===== src/rtl/uart_pixel_loader.sv =====
// uart_pixel_loader: decodes the UART byte stream into frame-buffer pixel
// writes (A5 X Y C) and buffer-swap requests (5A), with an inter-byte timeout.
// Optional build macro UART_PIXEL_LOADER_CHECKSUM_EN adds a fifth byte
// K = X ^ Y ^ C to pixel packets; a mismatching K drops the packet.
// X_BITS and Y_BITS are expected to be at most 8 (coordinates are byte-sized).
module uart_pixel_loader #(
  parameter int unsigned X_BITS  = 5,
  parameter int unsigned Y_BITS  = 3,
  parameter int unsigned TIMEOUT = 4095
) (
  input  logic                     clk,
  input  logic                     reset,
  input  logic [7:0]               rx_data,
  input  logic                     rx_dv,
  output logic                     fb_we,
  output logic [Y_BITS+X_BITS-1:0] fb_addr,
  output logic [2:0]               fb_data,
  output logic                     swap_out,
  output logic                     err_out,
  output logic                     busy_out
);

  localparam int unsigned A_W    = Y_BITS + X_BITS;
  localparam int unsigned CNT_W  = 16;
  localparam int unsigned X_SIZE = 32'd1 << X_BITS;
  localparam int unsigned Y_SIZE = 32'd1 << Y_BITS;

  localparam logic [7:0]       SYNC_PIX  = 8'hA5;
  localparam logic [7:0]       SYNC_SWAP = 8'h5A;
  localparam logic [CNT_W-1:0] TO_LIM    = CNT_W'(TIMEOUT);

`ifdef UART_PIXEL_LOADER_CHECKSUM_EN
  typedef enum logic [2:0] {IDLE, GET_X, GET_Y, GET_C, GET_K} state_t;
`else
  typedef enum logic [2:0] {IDLE, GET_X, GET_Y, GET_C} state_t;
`endif

  state_t           state_q, state_d;
  logic [7:0]       x_q, x_d;
  logic [7:0]       y_q, y_d;
`ifdef UART_PIXEL_LOADER_CHECKSUM_EN
  logic [7:0]       c_q, c_d;
  logic             cks_ok;
`endif
  logic [CNT_W-1:0] cnt_q, cnt_d;
  logic             fb_we_q, fb_we_d;
  logic [A_W-1:0]   addr_q, addr_d;
  logic [2:0]       data_q, data_d;
  logic             swap_q, swap_d;
  logic             err_q, err_d;
  logic             busy_q, busy_d;
  logic             commit;
  logic [2:0]       colour;
  logic             in_range;

  // Latched coordinates must fit the panel before a write is allowed.
  always_comb begin
    in_range = (32'(x_q) < X_SIZE) && (32'(y_q) < Y_SIZE);
  end

  // Packet parser, inter-byte timeout and output pulse generation.
  always_comb begin
    state_d = state_q;
    x_d     = x_q;
    y_d     = y_q;
`ifdef UART_PIXEL_LOADER_CHECKSUM_EN
    c_d     = c_q;
    cks_ok  = 1'b0;
`endif
    cnt_d   = cnt_q;
    fb_we_d = 1'b0;
    addr_d  = addr_q;
    data_d  = data_q;
    swap_d  = 1'b0;
    err_d   = 1'b0;
    commit  = 1'b0;
    colour  = 3'd0;

    if (rx_dv) begin
      cnt_d = '0;
    end else if (state_q != IDLE) begin
      cnt_d = cnt_q + CNT_W'(1);
    end else begin
      cnt_d = '0;
    end

    if (rx_dv) begin
      case (state_q)
        IDLE: begin
          if (rx_data == SYNC_PIX) begin
            state_d = GET_X;
          end else if (rx_data == SYNC_SWAP) begin
            swap_d = 1'b1;
          end
        end
        GET_X: begin
          x_d     = rx_data;
          state_d = GET_Y;
        end
        GET_Y: begin
          y_d     = rx_data;
          state_d = GET_C;
        end
        GET_C: begin
`ifdef UART_PIXEL_LOADER_CHECKSUM_EN
          c_d     = rx_data;
          state_d = GET_K;
`else
          colour  = rx_data[2:0];
          commit  = 1'b1;
          state_d = IDLE;
`endif
        end
`ifdef UART_PIXEL_LOADER_CHECKSUM_EN
        GET_K: begin
          colour  = c_q[2:0];
          cks_ok  = (rx_data == (x_q ^ y_q ^ c_q));
          commit  = 1'b1;
          state_d = IDLE;
        end
`endif
        default: state_d = IDLE;
      endcase
    end else if ((state_q != IDLE) && (cnt_q == TO_LIM)) begin
      state_d = IDLE;
      err_d   = 1'b1;
      cnt_d   = '0;
    end

    if (commit) begin
`ifdef UART_PIXEL_LOADER_CHECKSUM_EN
      if (in_range && cks_ok) begin
`else
      if (in_range) begin
`endif
        fb_we_d = 1'b1;
        addr_d  = {y_q[Y_BITS-1:0], x_q[X_BITS-1:0]};
        data_d  = colour;
      end else begin
        err_d = 1'b1;
      end
    end

    busy_d = (state_d != IDLE);
  end

  // State, packet fields, timeout counter and registered outputs.
  always_ff @(posedge clk or posedge reset) begin
    if (reset) begin
      state_q <= IDLE;
      x_q     <= '0;
      y_q     <= '0;
`ifdef UART_PIXEL_LOADER_CHECKSUM_EN
      c_q     <= '0;
`endif
      cnt_q   <= '0;
      fb_we_q <= 1'b0;
      addr_q  <= '0;
      data_q  <= '0;
      swap_q  <= 1'b0;
      err_q   <= 1'b0;
      busy_q  <= 1'b0;
    end else begin
      state_q <= state_d;
      x_q     <= x_d;
      y_q     <= y_d;
`ifdef UART_PIXEL_LOADER_CHECKSUM_EN
      c_q     <= c_d;
`endif
      cnt_q   <= cnt_d;
      fb_we_q <= fb_we_d;
      addr_q  <= addr_d;
      data_q  <= data_d;
      swap_q  <= swap_d;
      err_q   <= err_d;
      busy_q  <= busy_d;
    end
  end

  assign fb_we    = fb_we_q;
  assign fb_addr  = addr_q;
  assign fb_data  = data_q;
  assign swap_out = swap_q;
  assign err_out  = err_q;
  assign busy_out = busy_q;

endmodule


===== config.mk =====
export PLATFORM = ihp-sg13g2
export DESIGN_NAME = uart_pixel_loader
export DESIGN_NICKNAME = d
export VERILOG_FILES = /design/src/rtl/uart_pixel_loader.sv
export SDC_FILE = /design/constraint.sdc
export NUM_CORES = 1
export LEC_CHECK = 0
export ABC_AREA = 0
export BUFFER_PORTS_ARGS = -buffer_cell sg13g2_buf_2
export CORE_UTILIZATION = 41
export DETAILED_ROUTE_END_ITERATION = 7
export PLACE_DENSITY = 0.61
export SYNTH_ARGS = -nofsm -noshare
export SYNTH_HDL_FRONTEND = slang
export SYNTH_SLANG_ARGS = --single-unit

===== constraint.sdc =====
create_clock -name clk -period 1.25 [get_ports clk]
set_clock_uncertainty 0.05 [all_clocks]
set_input_delay 0.125 -clock clk [delete_from_list [all_inputs] [get_ports clk]]
set_output_delay 0.125 -clock clk [all_outputs]
set_load 0.02 [all_outputs]

==> flow_metrics.tcl, run 1 <==
set metrics [dict create \
    drc_errors 0 \
    drt_iter0_drc 98 \
    clock_latency_ns 0.23 \
    drt-wirelength-per-cell_um 24.0 \
    cts_tree "done" \
    synth.area.top_cells "dfrbpq_1, mux2_1, nor2_1, xnor2_1, nand2_1" \
    portBuffers 25 \
    die_area_um2 17700 \
    required_ns 1.32 \
    synthCells 181 \
    power_density_nw_per_um2 896 \
    cp_cell_sequence "nor2b_1, nand3_1, or2_1, buf_4, mux2_1" \
    clock-sinks 50 \
    finalSetupViolations 0 \
    detail-route-antenna-nets 0 \
    avgViaCountPerCell 5.91 \
    crit_fanout 8 \
    grt_max_degree 9 \
    critPathMaxStageDelay_ns 0.22 \
    n_tap_cell 0 \
    synthFlopType "dfrbpq_1" \
    grt.total_usage_pct 4.61 \
    grt_pass1_vias 1431 \
    numCtsBuffers 9 \
    vdd_drop_max_mv 7.08 \
    grt_overflow_total 0 \
    finalHoldViolations 0 \
    static-leakage-power_nw 318 \
    seq_area_frac_synth_pct 62.1 \
    slew_violations 0 \
    nNetsFinal 240 \
    yosysTopAreaCell "dfrbpq_1" \
    holdBufCountCts 0 \
    rows 25 \
    rsz0062_at_grt "no" \
    ys_ff_latch 50 \
    worstSetupPathType "reg -> reg" \
    start_kind "register" \
    total_power_w 0.00397 \
    yosysUniqueCellTypes 26 \
    area_growth_pct 12.2 \
    yosys_warnings 1 \
    finalCriticalPeriod_ns 1.15 \
    min_path_type "in -> reg" \
    dr.pass1.iters 4 \
    coreArea_um2 9210 \
    slowest_stage "dfrbpq_1" \
    initial_core_util_pct 42.9 \
    grt_pass1_wl_mm 8.86 \
    io_pins 26 \
    timing.final.crit_share_pct 92.0 \
    path_buf_inv 1 \
    vias 1377 \
    hpwl_mm 4.12 \
    synth_top_cell_area_share_pct 62.1 \
    path_clk_slew_ns 0.05 \
    htreeDepth 3 \
    die_h_um 133 \
    cts_root_buf "buf_4" \
    cp_top_family "simple AND/OR/NAND/NOR gates" \
    setup-tns-final_ns 0 \
    cap_violations 0 \
    postCtsResizedCells 0 \
    cts_setup_buffers 0 \
    tightestPinTransition_ns 0.215 \
    synth_nets 192 \
    drive_above_1_share_pct 18.5 \
    antenna_found_initial 0 \
    avgSynthCellArea_um2 21.8 \
    max_freq_mhz 869 \
    gp_congestion 0.452 \
    worstPathArrival_ns 1.22 \
    worst_hold_slack_ns 0.0538 \
    endpoint_kind "register" \
    syn_area_um2 3950 \
    clockBufferDepth 2 \
    status "finished clean" \
    die_w_um 133 \
    fin_area_um2 4430 \
    num_antenna_cells 0 \
    placed_area_um2 4260 \
    drv_fanout 0 \
    max_slew_margin_pct 91.4 \
    finalWirelength_mm 5.59 \
]
metal layers:
layer   track usage [%]  vias to the layer above  routed length, µm
Metal5                0                        -                  0
Metal4                0                        0                 92
Metal3             7.48                       19               2540
Metal2             11.4                      592               2960
Metal1                -                      766                  -
where the power goes:
group | switching [W] | internal (W)
Sequential | 0.000119 | 0.00266
Combinational | 0.000259 | 0.000300
Clock | 0.000348 | 0.000280
Yosys cell counts (2+ instances only):
cell / n
nor4_1: 6
and2_1: 3
mux2_1: 25
buf_1: 4
nand3_1: 5
a21oi_1: 5
nand2_1: 10
nor2_1: 16
dfrbpq_1: 50
a21o_1: 5
nor2b_1: 2
xor2_1: 4
nand4_1: 5
xnor2_1: 8
buf_4: 3
or2_1: 2
and4_1: 2
nor3_1: 4
inv_1: 7
or3_1: 3
o21ai_1: 7
registers in the layout (all words and copies together), names as in the netlist:
name      count
busy_out      1
cnt_q        16
err_out       1
fb_addr       8
fb_data       3
fb_we         1
state_q       3
swap_out      1
x_q           8
y_q           8
cells by family (layout without fill, tap and decap cells):
logic type,after synthesis,count (layout),synth area share (%)
buf+inv,14,66,2.80
xor+xnor,12,12,4.41
flops,50,50,62.1
simple gates,63,63,14.9
mux,25,25,11.5
compound gates,17,17,4.37
cell type report:
cell class                      count  area, µm²
Fill cell                         540       4780
Clock buffer                        9        131
Timing Repair Buffer               44        388
Clock inverter                      6       32.7
Sequential cell                    50       2450
Multi-Input combinational cell    117       1390
Inverter                            7       39.9
worst reg2reg max path, stage delays in order, from the launching register on:
cell	delay (ns)
dfrbpq_1	0.22
nor2b_1	0.16
nand3_1	0.13
or2_1	0.20
buf_4	0.14
mux2_1	0.13
per-stage QoR:
step	instances	worst slack [ns]	utilization [%]
floorplan	181	0.214	-
global placement	218	0.138	46.3
detailed placement	218	0.117	46.3
CTS	233	0.0999	48.1
global route	233	0.0106	48.1
finish	233	0.0998	48.1
cell usage in the layout (no fill, tap or decap), types with 2 or more instances in the layout:
master,netlist,final
xor2_1,4,4
inv_1,7,12
nand3_1,5,5
nor3_1,4,4
and2_1,3,3
dfrbpq_1,50,50
and4_1,2,2
nor2_1,16,16
mux2_1,25,25
or3_1,3,3
nand2_1,10,10
a21o_1,5,5
nand4_1,5,5
o21ai_1,7,7
buf_1,4,12
nor4_1,6,6
buf_4,3,11
xnor2_1,8,8
or2_1,2,2
a21oi_1,5,5
buf_2,0,30
nor2b_1,2,2
path summary, 6_finish.rpt:
check                                startpoint  cells past startpoint  slack, ns                endpoint
setup / recovery           state_q[1]$_DFF_PP0_                      5        0.1  fb_addr[0]$_DFFE_PP0P_
hold / removal                       rx_data[1]                      2       0.05      x_q[1]$_DFFE_PP0P_
setup reg to reg           state_q[1]$_DFF_PP0_                      5        0.1  fb_addr[0]$_DFFE_PP0P_
hold reg to reg              y_q[1]$_DFFE_PP0P_                      2       0.24      y_q[1]$_DFFE_PP0P_
max in group asynchronous                 reset                      4       0.71      y_q[4]$_DFFE_PP0P_
min in group asynchronous                 reset                      2       0.11     cnt_q[12]$_DFF_PP0_
Power figures use the tool's default switching activity.
==> run 2: changes to the inputs <==
CORE_UTILIZATION = 35   (was 41)
PLACE_DENSITY = 0.54   (was 0.61)
==> run 2 against run 1 <==
Clock power about the same; sequential share of layout area shrank 0.11 points; flip-flop and latch count is the same; fmax increased by 0.89%; core utilization down 6.9 points; count of clock-buffer cells in the layout is the same; setup slack better by 0.010 ns; global-route usage decreased by 0.057 points; cell count grew 0.43%; first-iteration DRC count shrank 32%; die area increased by 13%; critical path type unchanged; largest cell class unchanged; largest power group unchanged.
==> flow_metrics.tcl, run 2 (same netlist as run 1, synthesis figures left out) <==
set metrics [dict create \
    rsz0062_at_grt "no" \
    critPathMaxStageDelay_ns 0.22 \
    htreeDepth 3 \
    slew_violations 0 \
    clock_latency_ns 0.23 \
    num_antenna_cells 0 \
    pre_cts_slack_ns 0.0894 \
    numCtsBuffers 9 \
    portBuffers 25 \
    grt_pass1_wl_mm 9.82 \
    rows 27 \
    antenna_found_initial 0 \
    initial_core_util_pct 36.6 \
    cts_setup_buffers 0 \
    worstSetupPathType "reg -> reg" \
    drt_iter0_drc 67 \
    max_freq_mhz 877 \
    route.metal3.wl_mm 2.70 \
    gp_congestion 0.457 \
    required_ns 1.31 \
    final_common_cell "dfrbpq_1" \
    p_seq_share_pct 70.2 \
    largest_reg_flops 16 \
    hpwl_mm 4.54 \
    n_tap_cell 0 \
    worstPathArrival_ns 1.20 \
    die_w_um 141 \
    drt-wirelength-per-cell_um 25.9 \
    finalCriticalPeriod_ns 1.14 \
    die_h_um 141 \
    setup-tns-final_ns 0 \
    cp_cell_sequence "nor2b_1, nand3_1, or2_1, buf_4, mux2_1" \
    dr_wl_metal4_um 135 \
    p_clk_share_pct 15.9 \
    cts_root_buf "buf_4" \
    cap_violations 0 \
    finalSetupViolations 0 \
    start_kind "register" \
    path_clk_slew_ns 0.05 \
    vias 1414 \
    min_path_type "in -> reg" \
    grt.total_usage_pct 4.55 \
    area_growth_pct 12.4 \
    die_area_um2 19900 \
    slowest_stage "dfrbpq_1" \
    regMostFlops "cnt_q" \
    power_density_nw_per_um2 894 \
    switching_share_pct 18.4 \
    clockBufferDepth 2 \
    finalHoldViolations 0 \
    drc_errors 0 \
    status "finished clean" \
    io_pins 26 \
    final_util_pct 41.2 \
    max_slew_margin_pct 91.5 \
    p_int_w 0.00324 \
    crit_fanout 8 \
    avgViaCountPerCell 6.04 \
    grt_max_degree 9 \
    grt_pass1_vias 1546 \
    final_cell_mix "dfrbpq_1, buf_2, mux2_1" \
    wl_metal2_mm 3.22 \
    timing.final.crit_share_pct 91.2 \
    p_sw_w 0.000731 \
    coreArea_um2 10800 \
    cts_tree "done" \
    holdBufCountCts 0 \
    drv_fanout 0 \
    static-leakage-power_nw 414 \
    detail-route-antenna-nets 0 \
    tightestPinTransition_ns 0.213 \
    worst_hold_slack_ns 0.0397 \
    power_frac_comb_pct 14.0 \
    endpoint_kind "register" \
    nNetsFinal 241 \
    layout_setup_ws_ns 0.110 \
    drive_above_1_share_pct 18.8 \
    dr.pass1.iters 4 \
    grt_overflow_total 0 \
    postCtsResizedCells 0 \
    vdd_drop_max_mv 5.90 \
    clock-sinks 50 \
    finalWirelength_mm 6.06 \
]
## run 2: changes by cell type in the layout (fill, tap and decap cells not counted), sizes merged
cell,before,now
buf,53,54
## run 2: layout make-up
type	instances	area (µm²)
Inverter	7	39.9
Timing Repair Buffer	45	397
Sequential cell	50	2450
Clock buffer	9	131
Multi-Input combinational cell	117	1390
Clock inverter	6	32.7
Fill cell	668	6340
## run 2: metrics by stage
stage	total power (W)	instances	instance area (µm²)
after CTS	0.00400	233	4420
after global routing	0.00415	234	4440
after floorplan	0.00318	181	3950
final	0.00397	234	4440
after detailed placement	0.00338	218	4260
after global placement	0.00337	218	4260
## run 2: worst max-delay path: cells and delay by family, from the launching register on
kind | cells | cell delay [ns]
AND/OR/NAND/NOR | 3 | 0.48
flip-flops | 1 | 0.22
buffers and inverters | 1 | 0.14
multiplexers | 1 | 0.13
## run 2: power groups by stage
stage | clock network [W] | logic, W | registers, W
finish | 0.000629 | 0.000554 | 0.00278
global route | 0.000710 | 0.000622 | 0.00282
CTS | 0.000647 | 0.000565 | 0.00279
detailed placement | 0 | 0.000560 | 0.00282
global placement | 0 | 0.000554 | 0.00282
floorplan | 0 | 0.000359 | 0.00282
## run 2: final timing paths
check                                          start                     end  slack (ns)  cells after the start
worst max-delay path            state_q[1]$_DFF_PP0_  fb_data[0]$_DFFE_PP0P_        0.11                      5
worst min-delay path                      rx_data[6]      x_q[6]$_DFFE_PP0P_        0.04                      2
worst max register to register  state_q[1]$_DFF_PP0_  fb_data[0]$_DFFE_PP0P_        0.11                      5
worst min register to register    y_q[6]$_DFFE_PP0P_      y_q[6]$_DFFE_PP0P_        0.24                      2
max in group asynchronous                      reset         fb_we$_DFF_PP0_        0.69                      4
min in group asynchronous                      reset     cnt_q[15]$_DFF_PP0_        0.11                      2
## run 2: metal layers
layer	share of wire, %	GRT usage (%)	vias to the layer above
Metal5	0	0	-
Metal4	2.2	0	0
Metal3	45	7.34	15
Metal2	53	11.3	627
Metal1	-	-	772
==> run 3: changes to the inputs <==
PLACE_DENSITY = 0.57   (was 0.54)
==> run 3 against run 2 <==
Combinational power decreased by 3%; hold slack worse by 0.0014 ns; sequential power is essentially flat; fmax about the same; count of clock-buffer cells in the layout unchanged; first-iteration DRC count grew 18%; clock power is 0.6% lower; routed wire length decreased by 7.5%; cell count down 0.43%; register-to-register slack hardly changed; core utilization barely moved; critical path type unchanged.
==> flow_metrics.tcl, run 3 (same netlist as run 1, synthesis figures left out) <==
set metrics [dict create \
    n_tap_cell 0 \
    grt.total_usage_pct 4.27 \
    avgViaCountPerCell 5.87 \
    fillCellCount 657 \
    drt-wirelength-per-cell_um 24.0 \
    clock-sinks 50 \
    instances_no_fill 233 \
    hpwl_mm 4.26 \
    gp_congestion 0.462 \
    required_ns 1.31 \
    finalHoldViolations 0 \
    initial_core_util_pct 36.6 \
    setup-tns-final_ns 0 \
    dr.pass1.iters 4 \
    clock_latency_ns 0.23 \
    vdd_drop_max_mv 9.79 \
    static-leakage-power_nw 416 \
    vias 1368 \
    detail-route-antenna-nets 0 \
    worstSetupPathType "reg -> reg" \
    area_growth_pct 12.3 \
    worstPathArrival_ns 1.19 \
    die_w_um 141 \
    regMostFlops "cnt_q" \
    rsz0062_at_grt "no" \
    status "finished clean" \
    drc_errors 0 \
    max_freq_mhz 878 \
    finalWirelength_mm 5.60 \
    grt_overflow_total 0 \
    path_clk_slew_ns 0.05 \
    r2r_end "cnt_q[15]$_DFF_PP0_" \
    num_antenna_cells 0 \
    rrSetupSlack_ns 0.11 \
    grt_pass1_wl_mm 9.17 \
    numCtsBuffers 9 \
    holdBufCountCts 0 \
    nNetsFinal 240 \
    rows 27 \
    cts_root_buf "buf_4" \
    finalCriticalPeriod_ns 1.14 \
    clockBufferDepth 2 \
    die_area_um2 19900 \
    slew_violations 0 \
    drive_above_1_share_pct 17.6 \
    power_density_nw_per_um2 891 \
    cap_violations 0 \
    final_cell_mix "dfrbpq_1, buf_2, mux2_1" \
    die_h_um 141 \
    drt_iter0_drc 79 \
    grt_max_degree 9 \
    htreeDepth 3 \
    finalSetupViolations 0 \
    max_slew_margin_pct 91.3 \
    grt_pass1_vias 1505 \
    crit_fanout 6 \
    min_path_type "in -> reg" \
    tightestPinTransition_ns 0.217 \
    cts_tree "done" \
    largest_reg_flops 16 \
    start_kind "register" \
    portBuffers 25 \
    hp-start "rx_data[6]" \
    io_pins 26 \
    coreArea_um2 10800 \
    reg2reg_depth 5 \
    hold-path-endpoint "x_q[6]$_DFFE_PP0P_" \
    drv_fanout 0 \
    timing.final.crit_share_pct 91.1 \
    antenna_found_initial 0 \
    final_common_cell "dfrbpq_1" \
    reg2reg_from "cnt_q[0]$_DFF_PP0_" \
    endpoint_kind "register" \
    holdPathStages 2 \
    placed_cells 217 \
]
[run 3: cell type report]
cell class                 instances  area [µm²]  area share, %
timing repair buffer              44         394           8.88
inverter                           7        39.9          0.901
clock buffer                       9         131           2.95
clock inverter                     6        32.7          0.737
multi-input combinational        117        1390           31.3
sequential                        50        2450           55.3
[run 3: through the flow]
| stage | utilization [%] | area (µm²) | setup WS, ns | total power (W) | hold slack [ns] |
|---|---|---|---|---|---|
| 2_1_floorplan | - | 3950 | 0.214 | 0.00318 | 0.204 |
| 4_1_cts | 41.0 | 4420 | 0.0525 | 0.00399 | 0.0262 |
| 3_3_place_gp | 39.5 | 4250 | 0.123 | 0.00336 | 0.222 |
| 3_5_place_dp | 39.5 | 4250 | 0.0607 | 0.00337 | 0.232 |
| 5_1_grt | 41.1 | 4430 | 0.0140 | 0.00413 | 0.0137 |
| 6_report | 41.1 | 4430 | 0.111 | 0.00395 | 0.0383 |
[run 3: how the worst max path moves through the flow]
stage	startpoint	endpoint	slack (ns)	cells past startpoint
6_report	cnt_q[0]$_DFF_PP0_	cnt_q[15]$_DFF_PP0_	0.11	5
5_1_grt	cnt_q[0]$_DFF_PP0_	cnt_q[12]$_DFF_PP0_	0.01	5
4_1_cts	cnt_q[0]$_DFF_PP0_	cnt_q[12]$_DFF_PP0_	0.05	4
3_5_place_dp	cnt_q[0]$_DFF_PP0_	cnt_q[12]$_DFF_PP0_	0.06	4
3_3_place_gp	cnt_q[0]$_DFF_PP0_	cnt_q[10]$_DFF_PP0_	0.12	5
2_1_floorplan	cnt_q[4]$_DFF_PP0_	cnt_q[12]$_DFF_PP0_	0.21	5
[run 3: routing by layer]
layer / vias to the layer above / wire length, µm / global-route usage [%]
Metal5: - / 0 / 0
Metal4: 0 / 53 / 0
Metal3: 8 / 2540 / 6.93
Metal2: 591 / 3010 / 10.6
Metal1: 769 / - / -
[run 3: critical path, stage by stage, from the launching register on]
cell and delay, ns:
dfrbpq_1 0.25, nand4_1 0.15, buf_4 0.11, or3_1 0.21, or3_1 0.16, a21oi_1 0.08
[run 3: power by group]
part           switching [W]  internal, W  total (W)
clock               0.000345     0.000280   0.000625
combinational       0.000242     0.000295   0.000537
sequential          0.000130      0.00266    0.00279
total               0.000717      0.00323    0.00395
[run 3: timing repair]
item / 4_1_cts / 5_1_grt
endpoints found under the setup margin: 0 / 7
resized for setup: 0 / 0
hold endpoints to repair: 0 / 0
setup buffers: 0 / 1
